$ cat config.mk
export PLATFORM = ihp-sg13g2
export DESIGN_NAME = cuckoo_hash_table
export DESIGN_NICKNAME = d
export VERILOG_FILES = /design/src/rtl/cuckoo_hash_table.sv
export SDC_FILE = /design/constraint.sdc
export NUM_CORES = 1
export LEC_CHECK = 0
export BUFFER_PORTS_ARGS = -buffer_cell sg13g2_buf_2
export CAP_MARGIN = 10
export CORE_MARGIN = 24
export CORE_UTILIZATION = 30
export CTS_CLUSTER_SIZE = 7
export DETAILED_ROUTE_END_ITERATION = 12
export HOLD_SLACK_MARGIN = 0.03
export PLACE_DENSITY = 0.53
export SYNTH_ARGS = -nofsm -noshare
export SYNTH_HDL_FRONTEND = slang
export SYNTH_SLANG_ARGS = --single-unit
$ cat constraint.sdc
create_clock -name clk -period 3.5 [get_ports clk]
set_input_delay 0 -clock clk [delete_from_list [all_inputs] [get_ports clk]]
set_output_delay 0 -clock clk [all_outputs]
set_load 0.02 [all_outputs]
$ cat src/rtl/cuckoo_hash_table.sv
// cuckoo_hash_table: N-way cuckoo hash table with H3 hashing per table, bounded
// multi-hop eviction, a one-entry overflow stash and valid/ready handshakes on
// both the request and response sides. One operation is in flight at a time.
module cuckoo_hash_table #(
    parameter int KEY_WIDTH  = 8,
    parameter int DATA_WIDTH = 32,
    parameter int NUM_TABLES = 2,
    parameter int ADDR_WIDTH = 2,
    parameter int MAX_KICKS  = 4,
    parameter logic [NUM_TABLES*KEY_WIDTH*ADDR_WIDTH-1:0] Q_MATRIX = 32'h0090_0009,
    localparam int KICK_W = $clog2(MAX_KICKS + 1),
    localparam int OCC_W  = $clog2(NUM_TABLES * (2 ** ADDR_WIDTH) + 2)
) (
    input  logic                  clk,
    input  logic                  reset,
    input  logic                  valid_i,
    output logic                  ready_o,
    input  logic [1:0]            op_i,
    input  logic [KEY_WIDTH-1:0]  key_i,
    input  logic [DATA_WIDTH-1:0] data_i,
    output logic                  valid_o,
    input  logic                  ready_i,
    output logic [DATA_WIDTH-1:0] read_data_o,
    output logic [2:0]            status_o,
    output logic [KICK_W-1:0]     kick_count_o,
    output logic [OCC_W-1:0]      occupancy_o
);

    localparam int SLOTS = 2 ** ADDR_WIDTH;
    localparam int TBL_W = $clog2(NUM_TABLES);

    typedef enum logic [2:0] {S_IDLE, S_LOOKUP, S_COMPARE, S_KICK_RD, S_KICK_CMP, S_RESP} state_e;
    typedef enum logic [1:0] {OP_NOP, OP_READ, OP_WRITE, OP_DELETE} op_e;
    typedef enum logic [2:0] {ST_OK, ST_NOT_FOUND, ST_FULL, ST_UPDATED, ST_STASHED} status_e;

    // H3 hash: XOR of the Q-matrix rows of table t selected by the set key bits.
    function automatic logic [ADDR_WIDTH-1:0] hash_f(input logic [KEY_WIDTH-1:0] key, input int t);
        logic [ADDR_WIDTH-1:0] h;
        h = '0;
        for (int k = 0; k < KEY_WIDTH; k++)
            if (key[k]) h ^= Q_MATRIX[(t*KEY_WIDTH+k)*ADDR_WIDTH +: ADDR_WIDTH];
        return h;
    endfunction

    state_e                state_q, state_d;
    op_e                   op_q, op_d;
    logic [KEY_WIDTH-1:0]  key_q, key_d, in_key_q, in_key_d, stash_key_q, stash_key_d;
    logic [DATA_WIDTH-1:0] data_q, data_d, in_data_q, in_data_d, stash_data_q, stash_data_d;
    logic                  stash_valid_q, stash_valid_d;
    logic [TBL_W-1:0]      tbl_q, tbl_d;
    logic [KICK_W-1:0]     kick_q, kick_d;
    logic [OCC_W-1:0]      occ_q, occ_d;
    status_e               status_q, status_d;
    logic [DATA_WIDTH-1:0] rdata_q, rdata_d;

    logic [KEY_WIDTH-1:0]  tbl_key_q  [NUM_TABLES][SLOTS];
    logic [DATA_WIDTH-1:0] tbl_data_q [NUM_TABLES][SLOTS];
    logic [SLOTS-1:0]      tbl_valid_q [NUM_TABLES];
    logic [KEY_WIDTH-1:0]  rd_key_q  [NUM_TABLES];
    logic [DATA_WIDTH-1:0] rd_data_q [NUM_TABLES];
    logic [ADDR_WIDTH-1:0] rd_idx_q  [NUM_TABLES];
    logic [ADDR_WIDTH-1:0] rd_addr   [NUM_TABLES];

    logic                  rd_en, wr_en, flag_en, flag_val;
    logic [TBL_W-1:0]      wr_tbl;
    logic [ADDR_WIDTH-1:0] wr_idx;
    logic [KEY_WIDTH-1:0]  wr_key, lookup_key;
    logic [DATA_WIDTH-1:0] wr_data;
    logic [NUM_TABLES-1:0] slot_valid;
    logic                  tbl_hit, tbl_free, stash_hit;
    logic [TBL_W-1:0]      hit_tbl, free_tbl;

    assign ready_o      = (state_q == S_IDLE) && !reset;
    assign valid_o      = (state_q == S_RESP);
    assign read_data_o  = rdata_q;
    assign status_o     = status_q;
    assign kick_count_o = kick_q;
    assign occupancy_o  = occ_q;

    // Control and stash registers, cleared by synchronous reset.
    // NOTE: sequential state uses non-blocking assignments so every register samples pre-edge values.
    always_ff @(posedge clk) begin
        if (reset) begin
            state_q       <= S_IDLE;
            op_q          <= OP_NOP;
            key_q         <= '0;
            data_q        <= '0;
            in_key_q      <= '0;
            in_data_q     <= '0;
            stash_key_q   <= '0;
            stash_data_q  <= '0;
            stash_valid_q <= 1'b0;
            tbl_q         <= '0;
            kick_q        <= '0;
            occ_q         <= '0;
            status_q      <= ST_OK;
            rdata_q       <= '0;
        end else begin
            state_q       <= state_d;
            op_q          <= op_d;
            key_q         <= key_d;
            data_q        <= data_d;
            in_key_q      <= in_key_d;
            in_data_q     <= in_data_d;
            stash_key_q   <= stash_key_d;
            stash_data_q  <= stash_data_d;
            stash_valid_q <= stash_valid_d;
            tbl_q         <= tbl_d;
            kick_q        <= kick_d;
            occ_q         <= occ_d;
            status_q      <= status_d;
            rdata_q       <= rdata_d;
        end
    end

    // Slot payload storage plus a registered read of the addressed slot in every table.
    // NOTE: payload RAMs have no reset; the valid flags alone decide whether a slot holds an entry.
    always_ff @(posedge clk) begin
        if (wr_en) begin
            tbl_key_q[wr_tbl][wr_idx]  <= wr_key;
            tbl_data_q[wr_tbl][wr_idx] <= wr_data;
        end
        if (rd_en) begin
            for (int t = 0; t < NUM_TABLES; t++) begin
                rd_key_q[t]  <= tbl_key_q[t][rd_addr[t]];
                rd_data_q[t] <= tbl_data_q[t][rd_addr[t]];
                rd_idx_q[t]  <= rd_addr[t];
            end
        end
    end

    // Per-slot valid flags, cleared by reset.
    always_ff @(posedge clk) begin
        if (reset) begin
            for (int t = 0; t < NUM_TABLES; t++) tbl_valid_q[t] <= '0;
        end else if (flag_en) begin
            tbl_valid_q[wr_tbl][wr_idx] <= flag_val;
        end
    end

    // Hash addresses and hit/free detection; the descending loop leaves the lowest table winning.
    // NOTE: every combinational output gets a default first, so no path can infer a latch.
    always_comb begin
        lookup_key = (state_q == S_KICK_RD) ? in_key_q : key_q;
        rd_addr    = '{default: '0};
        slot_valid = '0;
        tbl_hit    = 1'b0;
        hit_tbl    = '0;
        tbl_free   = 1'b0;
        free_tbl   = '0;
        for (int t = NUM_TABLES - 1; t >= 0; t--) begin
            rd_addr[t]    = hash_f(lookup_key, t);
            slot_valid[t] = tbl_valid_q[t][rd_idx_q[t]];
            if (slot_valid[t] && rd_key_q[t] == key_q) begin
                tbl_hit = 1'b1;
                hit_tbl = TBL_W'(t);
            end
            if (!slot_valid[t]) begin
                tbl_free = 1'b1;
                free_tbl = TBL_W'(t);
            end
        end
        stash_hit = stash_valid_q && (stash_key_q == key_q);
    end

    // Next-state, table write port and response decisions.
    always_comb begin
        state_d       = state_q;
        op_d          = op_q;
        key_d         = key_q;
        data_d        = data_q;
        in_key_d      = in_key_q;
        in_data_d     = in_data_q;
        stash_key_d   = stash_key_q;
        stash_data_d  = stash_data_q;
        stash_valid_d = stash_valid_q;
        tbl_d         = tbl_q;
        kick_d        = kick_q;
        occ_d         = occ_q;
        status_d      = status_q;
        rdata_d       = rdata_q;
        rd_en         = 1'b0;
        wr_en         = 1'b0;
        flag_en       = 1'b0;
        flag_val      = 1'b0;
        wr_tbl        = '0;
        wr_idx        = '0;
        wr_key        = key_q;
        wr_data       = data_q;

        case (state_q)
            S_IDLE: begin
                if (valid_i && ready_o) begin
                    op_d    = op_e'(op_i);
                    key_d   = key_i;
                    data_d  = data_i;
                    kick_d  = '0;
                    state_d = S_LOOKUP;
                end
            end
            S_LOOKUP: begin
                rd_en   = 1'b1;
                state_d = S_COMPARE;
            end
            S_COMPARE: begin
                rdata_d  = '0;
                status_d = ST_OK;
                state_d  = S_RESP;
                case (op_q)
                    OP_READ: begin
                        if (tbl_hit)        rdata_d  = rd_data_q[hit_tbl];
                        else if (stash_hit) rdata_d  = stash_data_q;
                        else                status_d = ST_NOT_FOUND;
                    end
                    OP_DELETE: begin
                        if (tbl_hit) begin
                            flag_en = 1'b1;
                            wr_tbl  = hit_tbl;
                            wr_idx  = rd_idx_q[hit_tbl];
                            occ_d   = occ_q - OCC_W'(1);
                        end else if (stash_hit) begin
                            stash_valid_d = 1'b0;
                            occ_d         = occ_q - OCC_W'(1);
                        end else begin
                            status_d = ST_NOT_FOUND;
                        end
                    end
                    OP_WRITE: begin
                        if (tbl_hit) begin
                            wr_en    = 1'b1;
                            wr_tbl   = hit_tbl;
                            wr_idx   = rd_idx_q[hit_tbl];
                            status_d = ST_UPDATED;
                        end else if (stash_hit) begin
                            stash_data_d = data_q;
                            status_d     = ST_UPDATED;
                        end else if (tbl_free) begin
                            wr_en    = 1'b1;
                            flag_en  = 1'b1;
                            flag_val = 1'b1;
                            wr_tbl   = free_tbl;
                            wr_idx   = rd_idx_q[free_tbl];
                            occ_d    = occ_q + OCC_W'(1);
                        end else if (stash_valid_q) begin
                            // Nowhere for a displaced element to land: refuse before touching tables.
                            status_d = ST_FULL;
                        end else begin
                            wr_en     = 1'b1;
                            wr_idx    = rd_idx_q[0];
                            in_key_d  = rd_key_q[0];
                            in_data_d = rd_data_q[0];
                            kick_d    = KICK_W'(1);
                            tbl_d     = TBL_W'(1);
                            state_d   = S_KICK_RD;
                        end
                    end
                    default: ;
                endcase
            end
            S_KICK_RD: begin
                rd_en   = 1'b1;
                state_d = S_KICK_CMP;
            end
            S_KICK_CMP: begin
                wr_tbl  = tbl_q;
                wr_idx  = rd_idx_q[tbl_q];
                wr_key  = in_key_q;
                wr_data = in_data_q;
                if (!slot_valid[tbl_q]) begin
                    wr_en    = 1'b1;
                    flag_en  = 1'b1;
                    flag_val = 1'b1;
                    occ_d    = occ_q + OCC_W'(1);
                    status_d = ST_OK;
                    state_d  = S_RESP;
                end else if (kick_q == KICK_W'(MAX_KICKS)) begin
                    stash_key_d   = in_key_q;
                    stash_data_d  = in_data_q;
                    stash_valid_d = 1'b1;
                    occ_d         = occ_q + OCC_W'(1);
                    status_d      = ST_STASHED;
                    state_d       = S_RESP;
                end else begin
                    wr_en     = 1'b1;
                    in_key_d  = rd_key_q[tbl_q];
                    in_data_d = rd_data_q[tbl_q];
                    kick_d    = kick_q + KICK_W'(1);
                    tbl_d     = (tbl_q == TBL_W'(NUM_TABLES - 1)) ? '0 : tbl_q + TBL_W'(1);
                    state_d   = S_KICK_RD;
                end
            end
            S_RESP: begin
                if (ready_i) state_d = S_IDLE;
            end
            default: state_d = S_IDLE;
        endcase
    end

endmodule
==> run metrics, run 1 <==
maximum root-to-sink buffer count=3; CTS resizes=0; Core Area=0.1679 mm2; critical-path cell list=xor2_1, nor4_2, and3_1, nand3_1, and3_1, a221oi_1, nand2_2, buf_1, buf_1, mux2_1; TritonCTS buffer count=101; DRT Metal2 WL=55.39 mm; Die Wd=459.8 um; leakage=7097 nW; post-route cell area=0.06054 mm2; post-route antenna net violation count=0; Final Cycle Share=73.09%; Yosys top cell area share=56.06%; yosys warns=1; Die ar.=0.2114 mm2; DR vias=17530; Least-Margin Pin Slew=926.5 ps; CP max-delay cell=a221oi_1; Worst Path Buf+Inv=2; Power Density=354.1 mW/mm2; Finished Layout Cells=3014; I/O pins=90; unrepaired setup endpoints after global routing=no; Avg Cell Area, Syn=23.43 um2; CTS tree=done; Peak Freq=0.3909 GHz; Avg WL per Cell=33.69 um; Clock Latency Late Sink=360 ps; Hold Buf Count CTS=46; flop2flop setup slack=940 ps; Max H-tree Level=4; GR Overflow Total=0; flops & latches, synth=582; placed cell areas=0.05459 mm2; Cells after Synth=2171; Setup WS post-layout=942.0 ps; clock sinks=582; routed wire length=101.6 mm; Setup Fix Bufs, Post-CTS=0; gp weighted congestion=0.4539; number of buffers added on ports=89; Iter 0 DRT Violations=887; top layer in use=Metal5; CP top delay family=simple AND/OR/NAND/NOR gates; Synth area leader=dfrbpq_1; Final min period=2558 ps; synth unique cells=39; crit path DAT=2780 ps; antenna violations before repair=0; DRC viols=0; Die Y=459.8 um; Hold Vio Cnt, Final=0; vias in the first global route=19310; worst relative slew slack=63.05%; Setup TNS=0 ps; tapcell count=0; worst slack at placement=896.3 ps; CP Launch Type=flip-flop; total of max-cap violations=0; top-count cell post-synth=dfrbpq_1; Fill cells=10280; NumNets Final=3048; All-Layer GR Usage=6.242%; CTS Root Cell=buf_16; num rows=108; Synth top cells by count=dfrbpq_1 (582), mux2_1 (497), nor2_1 (229), buf_1 (135), nand2_1 (87); Via density=5.817; CP max FO=8; largest net degree at the start of global routing=17; Metal3 Wirelength=44.94 mm; ratio of cells with drive above 1 in the final layout=8.560%; Layout area overhead=19.02%; total power=21.44 mW; WS Path Type=reg -> reg; Min Hold Slack=183.9 ps; CP peak stage delay=320 ps; dominant synthesized flop cell=dfrbpq_1; final core occ=36.05%; outcome=finished, violations left; Worst Path Required=3720 ps; failing checks=fanout limit; crit path capture type=flip-flop; Post-Route Skew=27.60 ps; drt first pass iters=5; global-route wire length before repair=150.8 mm; VDD IR-drop max=0.005373 V; ANT cells=0; Cells after DPL=2852; Starting Density=30.29%; Hold Crit Class=in -> reg; HPWL after detailed placement=77.09 mm; setup violators final=0; clk slew on worst S/H paths=30 ps; Metal4 wire length=1.189 mm; top post-synthesis cells by area=dfrbpq_1 (56%), mux2_1 (18%), mux4_1 (6.1%), nor2_1 (3.3%), buf_16 (2.2%); post-synthesis sequential area ratio=56.06%; max-fanout violation count=1; Slew Limit Fails=0; Mapped Area=0.05086 mm2
## flip-flops by register name, indices dropped and copies added (netlist names), named ones only
| signal | cells |
|---|---|
| status_o | 3 |
| kick_count_o | 3 |
| stash_valid_q | 1 |
| tbl_data_q | 256 |
| key_q | 8 |
| tbl_q | 1 |
| read_data_o | 32 |
| stash_key_q | 8 |
| occupancy_o | 4 |
| state_q | 3 |
| in_data_q | 32 |
| stash_data_q | 32 |
| rd_idx_q | 4 |
| op_q | 2 |
| rd_key_q | 16 |
| data_q | 32 |
| tbl_valid_q | 8 |
| rd_data_q | 64 |
| in_key_q | 8 |
| tbl_key_q | 64 |
## power by group
part           switching, mW  internal [mW]
Clock                   2.18           4.72
Sequential             0.476           10.5
Combinational           1.75           1.82
Total                   4.41           17.0
## final cells by class
cell class,instances,area (um2),share of cell area [%]
Sequential cell,582,28510,47.10
Multi-Input combinational cell,1342,19070,31.50
Clock buffer,114,5171,8.542
Tie cell,582,4224,6.977
Timing Repair Buffer,382,3496,5.776
Inverter,11,61.69,0.1019
Clock inverter,1,5.443,0.008991
## layout by cell type, fill, tap and decap left out, drive strengths merged
cell	Yosys	layout
nand3b	1	1
nand2b	47	47
xor2	25	25
o21ai	59	59
nand2	93	93
dlygate4sd3	0	47
inv	11	12
or2	4	4
nor2b	16	16
nor3	87	87
or3	6	6
or4	3	3
buf	235	449
nand4	10	10
and2	5	5
mux4	82	82
tiehi	1	582
xnor2	1	1
a21oi	63	63
and3	8	8
dfrbpq	582	582
a21o	7	7
nor4	7	7
a22oi	69	69
nand3	13	13
mux2	497	497
nor2	231	231
a221oi	8	8
## per-layer routing
metal   up-vias  global-route usage (%)
Metal1     9313                       -
Metal2     8007                   15.23
Metal3      208                   10.20
Metal4        3                       0
Metal5        -                       0
## worst paths after layout
check,start,to,cells past startpoint
min,data_i[25],data_q[25],4
max reg2reg,key_q[2],tbl_data_q[1][37],10
min reg2reg,data_q[21],data_q[21],2
max,key_q[2],tbl_data_q[1][37],10
## tightest hold or removal path, stage by stage
cell           delay (ps)
dlygate4sd3_1         360
buf_2                  80
nand2_1                30
o21ai_1                30
## logic make-up after synthesis
logic type | count (synthesis) | synth area share, %
other | 1 | 0.01427
AOI/OAI and AO/OA | 206 | 4.072
muxes | 579 | 23.87
xor gates and xnor gates | 26 | 0.7420
and+or+nand+nor | 531 | 8.797
DFF | 582 | 56.06
buffers and inverters | 246 | 6.446
Power figures use the tool's default switching activity.
==> inputs of run 2 (changes only) <==
--- a/config.mk
+++ b/config.mk
@@ -12,7 +12,7 @@
 export CTS_CLUSTER_SIZE = 7
 export DETAILED_ROUTE_END_ITERATION = 12
 export HOLD_SLACK_MARGIN = 0.03
-export PLACE_DENSITY = 0.53
+export PLACE_DENSITY = 0.55
 export SYNTH_ARGS = -nofsm -noshare
 export SYNTH_HDL_FRONTEND = slang
 export SYNTH_SLANG_ARGS = --single-unit
==> constraint.sdc (replaced) <==
create_clock -name clk -period 2.3 [get_ports clk]
set_input_delay 0 -clock clk [delete_from_list [all_inputs] [get_ports clk]]
set_output_delay 0 -clock clk [all_outputs]
set_load 0.02 [all_outputs]
==> run metrics, run 2 (same netlist as run 1, synthesis figures left out) <==
outcome=finished, violations left; failing checks=fanout limit; Setup WS post-layout=103.4 ps (-838.6 ps); Starting Density=30.29% (unchanged); Logic pwr share=16.9% (+0.2 points); sequential share of power=50.9% (-0.2 points); Net Sw Frac=20.45% (-0.11 points); final core occ=36.57% (+0.52 points); tapcell count=0 (unchanged); Slew Limit Fails=0 (unchanged); placed cell areas=0.05536 mm2 (+1.4%); Die Y=459.8 um (unchanged); NumNets Final=3096 (+1.6%); Layout area overhead=20.74%; Clock Latency Late Sink=350 ps (about the same); Worst Path Required=2520 ps (-1200 ps); internal power=26.03 mW (+53%); Reg area=0.02851 mm2 (unchanged); Die ar.=0.2114 mm2 (unchanged); setup violators final=0 (unchanged); TritonCTS buffer count=101 (unchanged); Iter 0 DRT Violations=693 (-22%); Final min period=2197 ps (-361.4 ps); Post-Route Skew=17.83 ps (-9.776 ps); Die Wd=459.8 um (unchanged); P_sw=6.694 mW (+52%); Max H-tree Level=4 (unchanged); routed wire length=99.94 mm (-1.6%); maximum root-to-sink buffer count=3 (unchanged); Least-Margin Pin Slew=491.2 ps (-435.3 ps); worst r2r src=key_q[0]; CTS Root Cell=buf_16; worst relative slew slack=80.41% (+17 points); gp weighted congestion=0.4513 (-0.57%); crit path capture type=flip-flop; number of buffers added on ports=89 (unchanged); Core Area=0.1679 mm2 (unchanged); Worst R2R End=tbl_data_q[0][40]; HPWL after detailed placement=75.85 mm (-1.6%); Critical Path Source=key_q[0]; Via density=5.736 (-1.4%); post-route antenna net violation count=0 (unchanged); clock sinks=582 (unchanged); CTS tree=done; flop2flop setup slack=100 ps (-840 ps); clk slew on worst S/H paths=20 ps (about the same); clock power share=32.1% (about the same); CP Launch Type=flip-flop; total of max-cap violations=0 (unchanged); Peak Freq=0.4552 GHz (+16%); antenna violations before repair=1 (+1); Hold Crit Class=in -> reg; drt first pass iters=5 (unchanged); leakage=7054 nW (-0.61%); Final Cycle Share=95.51% (+22 points); end of the critical path=tbl_data_q[0][40]; Reg with most FFs=tbl_data_q; post-route cell area=0.06141 mm2 (+1.4%); All-Layer GR Usage=6.129% (-0.11 points); Fill cells=10290 (+0.11%); DR vias=17570 (+0.22%); crit path DAT=2420 ps (-360 ps); max-fanout violation count=1 (unchanged); global-route wire length before repair=147.3 mm (-2.3%); ratio of cells with drive above 1 in the final layout=10.45% (+1.9 points); Avg WL per Cell=32.63 um (-3.2%); num rows=108 (unchanged); VDD IR-drop max=0.009863 V (+84%); Power Density=533.0 mW/mm2 (+50%); max FFs per register=256 (unchanged); WS Path Type=reg -> reg; GR Overflow Total=0 (unchanged); Reg2Reg Depth=12 (+2); DRC viols=0 (unchanged); most frequent cells in the layout=dfrbpq_1 (582), tiehi (582), mux2_1 (497); largest net degree at the start of global routing=17 (unchanged); vias in the first global route=19160 (-0.77%); I/O pins=90 (unchanged); worst slack at placement=38.05 ps (-858.3 ps); CP max FO=7 (-1); Multi-input gate area=0.01907 mm2 (about the same); Regs by FF count=tbl_data_q (256), rd_data_q (64), tbl_key_q (64); Hold Vio Cnt, Final=0 (unchanged)
## run 2: power by group through the flow
stage	combinational, mW	clock (mW)	sequential, mW
CTS	5.60	10.6	16.7
global route	6.07	11.0	16.8
detailed placement	5.51	0	16.8
global placement	5.49	0	16.8
finish	5.54	10.5	16.7
floorplan	4.39	0	16.5
## run 2: repair_timing
| action | 4_1_cts | 5_1_grt |
|---|---|---|
| endpoints found under the setup margin | 0 | 224 |
| setup buffers | 0 | 12 |
| endpoints found under the hold margin | 45 | 0 |
| hold buffers | 45 | 0 |
| gates resized for setup | 0 | 4 |
## run 2: final cells by class
class                   count  area share, %
diodes                      1       0.008863
flip-flops and latches    582          46.43
repair buffers            430          7.100
tie cells                 582          6.878
clock inverters             1       0.008863
inverters                  11         0.1005
clock buffers             114          8.420
multi-input cells        1342          31.06
## run 2: how the worst min path moves through the flow
stage	slack, ps	to	cells past startpoint	from
3_3_place_gp	160	op_q[0]	3	op_i[0]
4_1_cts	30	read_data_o[26]	3	reset
2_1_floorplan	60	ready_o	1	reset
3_5_place_dp	170	data_q[27]	3	data_i[27]
6_report	80	read_data_o[26]	3	reset
5_1_grt	50	read_data_o[26]	3	reset
## run 2: critical path, stage by stage, from the launching register on
cell and delay, ps:
dfrbpq_1 180, buf_1 120, xor2_1 130, nor4_2 200
and3_1 300, nand3_1 150, and3_1 120, a221oi_1 150
buf_2 140, nand2_2 70, buf_4 150, buf_1 190
mux2_1 170
## run 2: stage by stage
| step | hold WS (ps) | cells | TNS (ps) | power [mW] |
|---|---|---|---|---|
| floorplan | 63.68 | 2752 | 0 | 20.85 |
| global placement | 162.6 | 2890 | 0 | 22.29 |
| detailed placement | 165.3 | 2890 | 0 | 22.32 |
| CTS | 31.31 | 3050 | 0 | 32.93 |
| global route | 51.04 | 3062 | -149.4 | 33.90 |
| finish | 78.02 | 3063 | 0 | 32.73 |
## run 2: layer usage
| layer | routed length, um | share of wire, % | vias up | track usage, % |
|---|---|---|---|---|
| Metal2 | 54390 | 54 | 7991 | 14.79 |
| Metal1 | - | - | 9408 | - |
| Metal4 | 1177 | 1.2 | 2 | 0.02168 |
| Metal3 | 44360 | 44 | 168 | 10.13 |
| Metal5 | 9 | 0.0090 | - | 0 |
==> inputs of run 3 (changes only) <==
--- a/config.mk
+++ b/config.mk
@@ -8,11 +8,11 @@
 export BUFFER_PORTS_ARGS = -buffer_cell sg13g2_buf_2
 export CAP_MARGIN = 10
 export CORE_MARGIN = 24
-export CORE_UTILIZATION = 30
+export CORE_UTILIZATION = 55
 export CTS_CLUSTER_SIZE = 7
 export DETAILED_ROUTE_END_ITERATION = 12
 export HOLD_SLACK_MARGIN = 0.03
-export PLACE_DENSITY = 0.55
+export PLACE_DENSITY = 0.86
 export SYNTH_ARGS = -nofsm -noshare
 export SYNTH_HDL_FRONTEND = slang
 export SYNTH_SLANG_ARGS = --single-unit
==> run metrics, run 3 (same netlist as run 1, synthesis figures left out) <==
outcome=finished, violations left; failing checks=fanout limit; Final min period=2196 ps (-0.7960 ps); Hold Path End=data_q[3]; final core occ=67.31% (+31 points); Avg WL per Cell=32.67 um (+0.12%); num rows=79 (-27%); vias in the first global route=19660 (+2.6%); crit path capture type=flip-flop; crit path DAT=2410 ps (about the same); post-route antenna net violation count=0 (unchanged); unrepaired setup endpoints after global routing=no; maximum root-to-sink buffer count=3 (unchanged); routed wire length=99.57 mm (-0.37%); most frequent cells in the layout=dfrbpq_1 (582), tiehi (582), mux2_1 (496); NumNets Final=3082 (-0.45%); Worst Path Required=2510 ps (about the same); DR vias=18990 (+8.1%); VDD IR-drop max=0.006408 V (-35%); Core Area=0.09073 mm2 (-46%); Clock Latency Late Sink=340 ps (about the same); CTS Root Cell=buf_16; Starting Density=56.06% (+26 points); largest net degree at the start of global routing=17 (unchanged); DRC viols=0 (unchanged); Power Density=536.1 mW/mm2 (+0.58%); Metal3 Wirelength=43.53 mm (-1.9%); WS Path Type=reg -> reg; drt first pass iters=5 (unchanged); number of buffers added on ports=89 (unchanged); total of max-cap violations=0 (unchanged); I/O pins=90 (unchanged); Worst R2R End=tbl_data_q[1][64]; Die ar.=0.1240 mm2 (-41%); TritonCTS buffer count=101 (unchanged); clk slew on worst S/H paths=20 ps (about the same); antenna violations before repair=0 (-1); max-fanout violation count=1 (unchanged); Reg2Reg Depth=10 (-2); Layout area overhead=20.07%; setup violators final=0 (unchanged); Via density=6.232 (+8.6%); HPWL after detailed placement=71.55 mm (-5.7%); Least-Margin Pin Slew=452.0 ps (-39.18 ps); gp weighted congestion=0.5137 (+14%); CTS tree=done; hold path start=data_i[3]; Peak Freq=0.4554 GHz (about the same); Metal4 wire length=4.218 mm (+260%); Hold Vio Cnt, Final=0 (unchanged); ANT cells=0 (-1); ratio of cells with drive above 1 in the final layout=10.20% (-0.25 points); leakage=2351 nW (-67%); tapcell count=0 (unchanged); worst r2r src=op_q[0]; Slew Limit Fails=0 (unchanged); All-Layer GR Usage=10.40% (+4.3 points); Hold Crit Class=in -> reg; Max H-tree Level=4 (unchanged); CP Launch Type=flip-flop; clock sinks=582 (unchanged); Critical Path Source=op_q[0]; GR Overflow Total=0 (unchanged); Regs by FF count=tbl_data_q (256), rd_data_q (64), tbl_key_q (64); Reg with most FFs=tbl_data_q; max FFs per register=256 (unchanged); Post-Route Skew=9.124 ps (-8.704 ps); CP max FO=8 (+1); Final Cycle Share=95.47% (about the same); Iter 0 DRT Violations=1114 (+61%); hold depth=4 (+1); global-route wire length before repair=150.4 mm (+2.1%); DRT Metal2 WL=51.53 mm (-5.3%); Die Wd=352.1 um (-23%); Die Y=352.1 um (-23%); worst relative slew slack=81.97% (+1.6 points); Setup TNS=0 ps (unchanged); flop2flop setup slack=100 ps (about the same)
[run 3: changes by cell type in the layout (fill, tap and decap cells not counted), sizes merged]
cell         previous run  this run
dlygate4sd3            45        47
buf                   499       483
antennanp               1         0
[run 3: area by class of cell]
type / count / area (um2)
clock buffer: 114 / 5171
multi-input combinational: 1342 / 19070
tie: 582 / 4224
inverter: 11 / 61.69
clock inverter: 1 / 5.443
fill: 3728 / 29660
sequential: 582 / 28510
timing repair buffer: 416 / 4024
[run 3: how the worst max path moves through the flow]
| stage | endpoint | slack (ps) | cells after the start |
|---|---|---|---|
| after CTS | in_data_q[5] | 20 | 10 |
| after global routing | tbl_data_q[0][23] | 10 | 11 |
| after floorplan | tbl_data_q[1][0] | 560 | 12 |
| final | tbl_data_q[1][64] | 100 | 10 |
| after global placement | rd_data_q[0][29] | 160 | 10 |
| after detailed placement | in_data_q[5] | 50 | 10 |
[run 3: metrics by stage]
step	instances	total power, mW	hold slack [ps]	setup WS, ps	instance area (um2)
floorplan	2752	20.85	63.68	558.6	55080
global placement	2866	21.86	160.6	155.6	54880
detailed placement	2866	22.11	164.4	45.76	54880
CTS	3028	32.63	124.9	17.14	60820
global route	3048	33.64	145.4	14.54	61070
finish	3048	32.74	200.7	104.2	61070
[run 3: what timing repair did]
action | 4_1_cts | 5_1_grt
setup endpoints to repair | 0 | 341
setup buffers | 0 | 20
hold buffers | 47 | 0
gates resized for setup | 0 | 7
hold endpoints to repair | 52 | 0
[run 3: critical path, cell delays in order (launching register included)]
cell and delay [ps]:
dfrbpq_1 250, nand2b_1 190, nor3_2 240, nand3b_1 140
o21ai_1 200, nand3_1 150, a221oi_1 310, nand2_2 110
buf_8 120, buf_1 180, mux2_1 180
[run 3: where the power goes]
part	internal, mW	switching, mW
combinational	2.84	2.73
sequential	16.0	0.777
clock	7.18	3.26
total	26.0	6.76
[run 3: layer usage]
layer	vias up	share of wire (%)	track usage (%)
Metal2	8898	52	25.53
Metal3	696	44	16.57
Metal1	9377	-	-
Metal4	23	4.2	0.3182
Metal5	-	0.29	0.08566
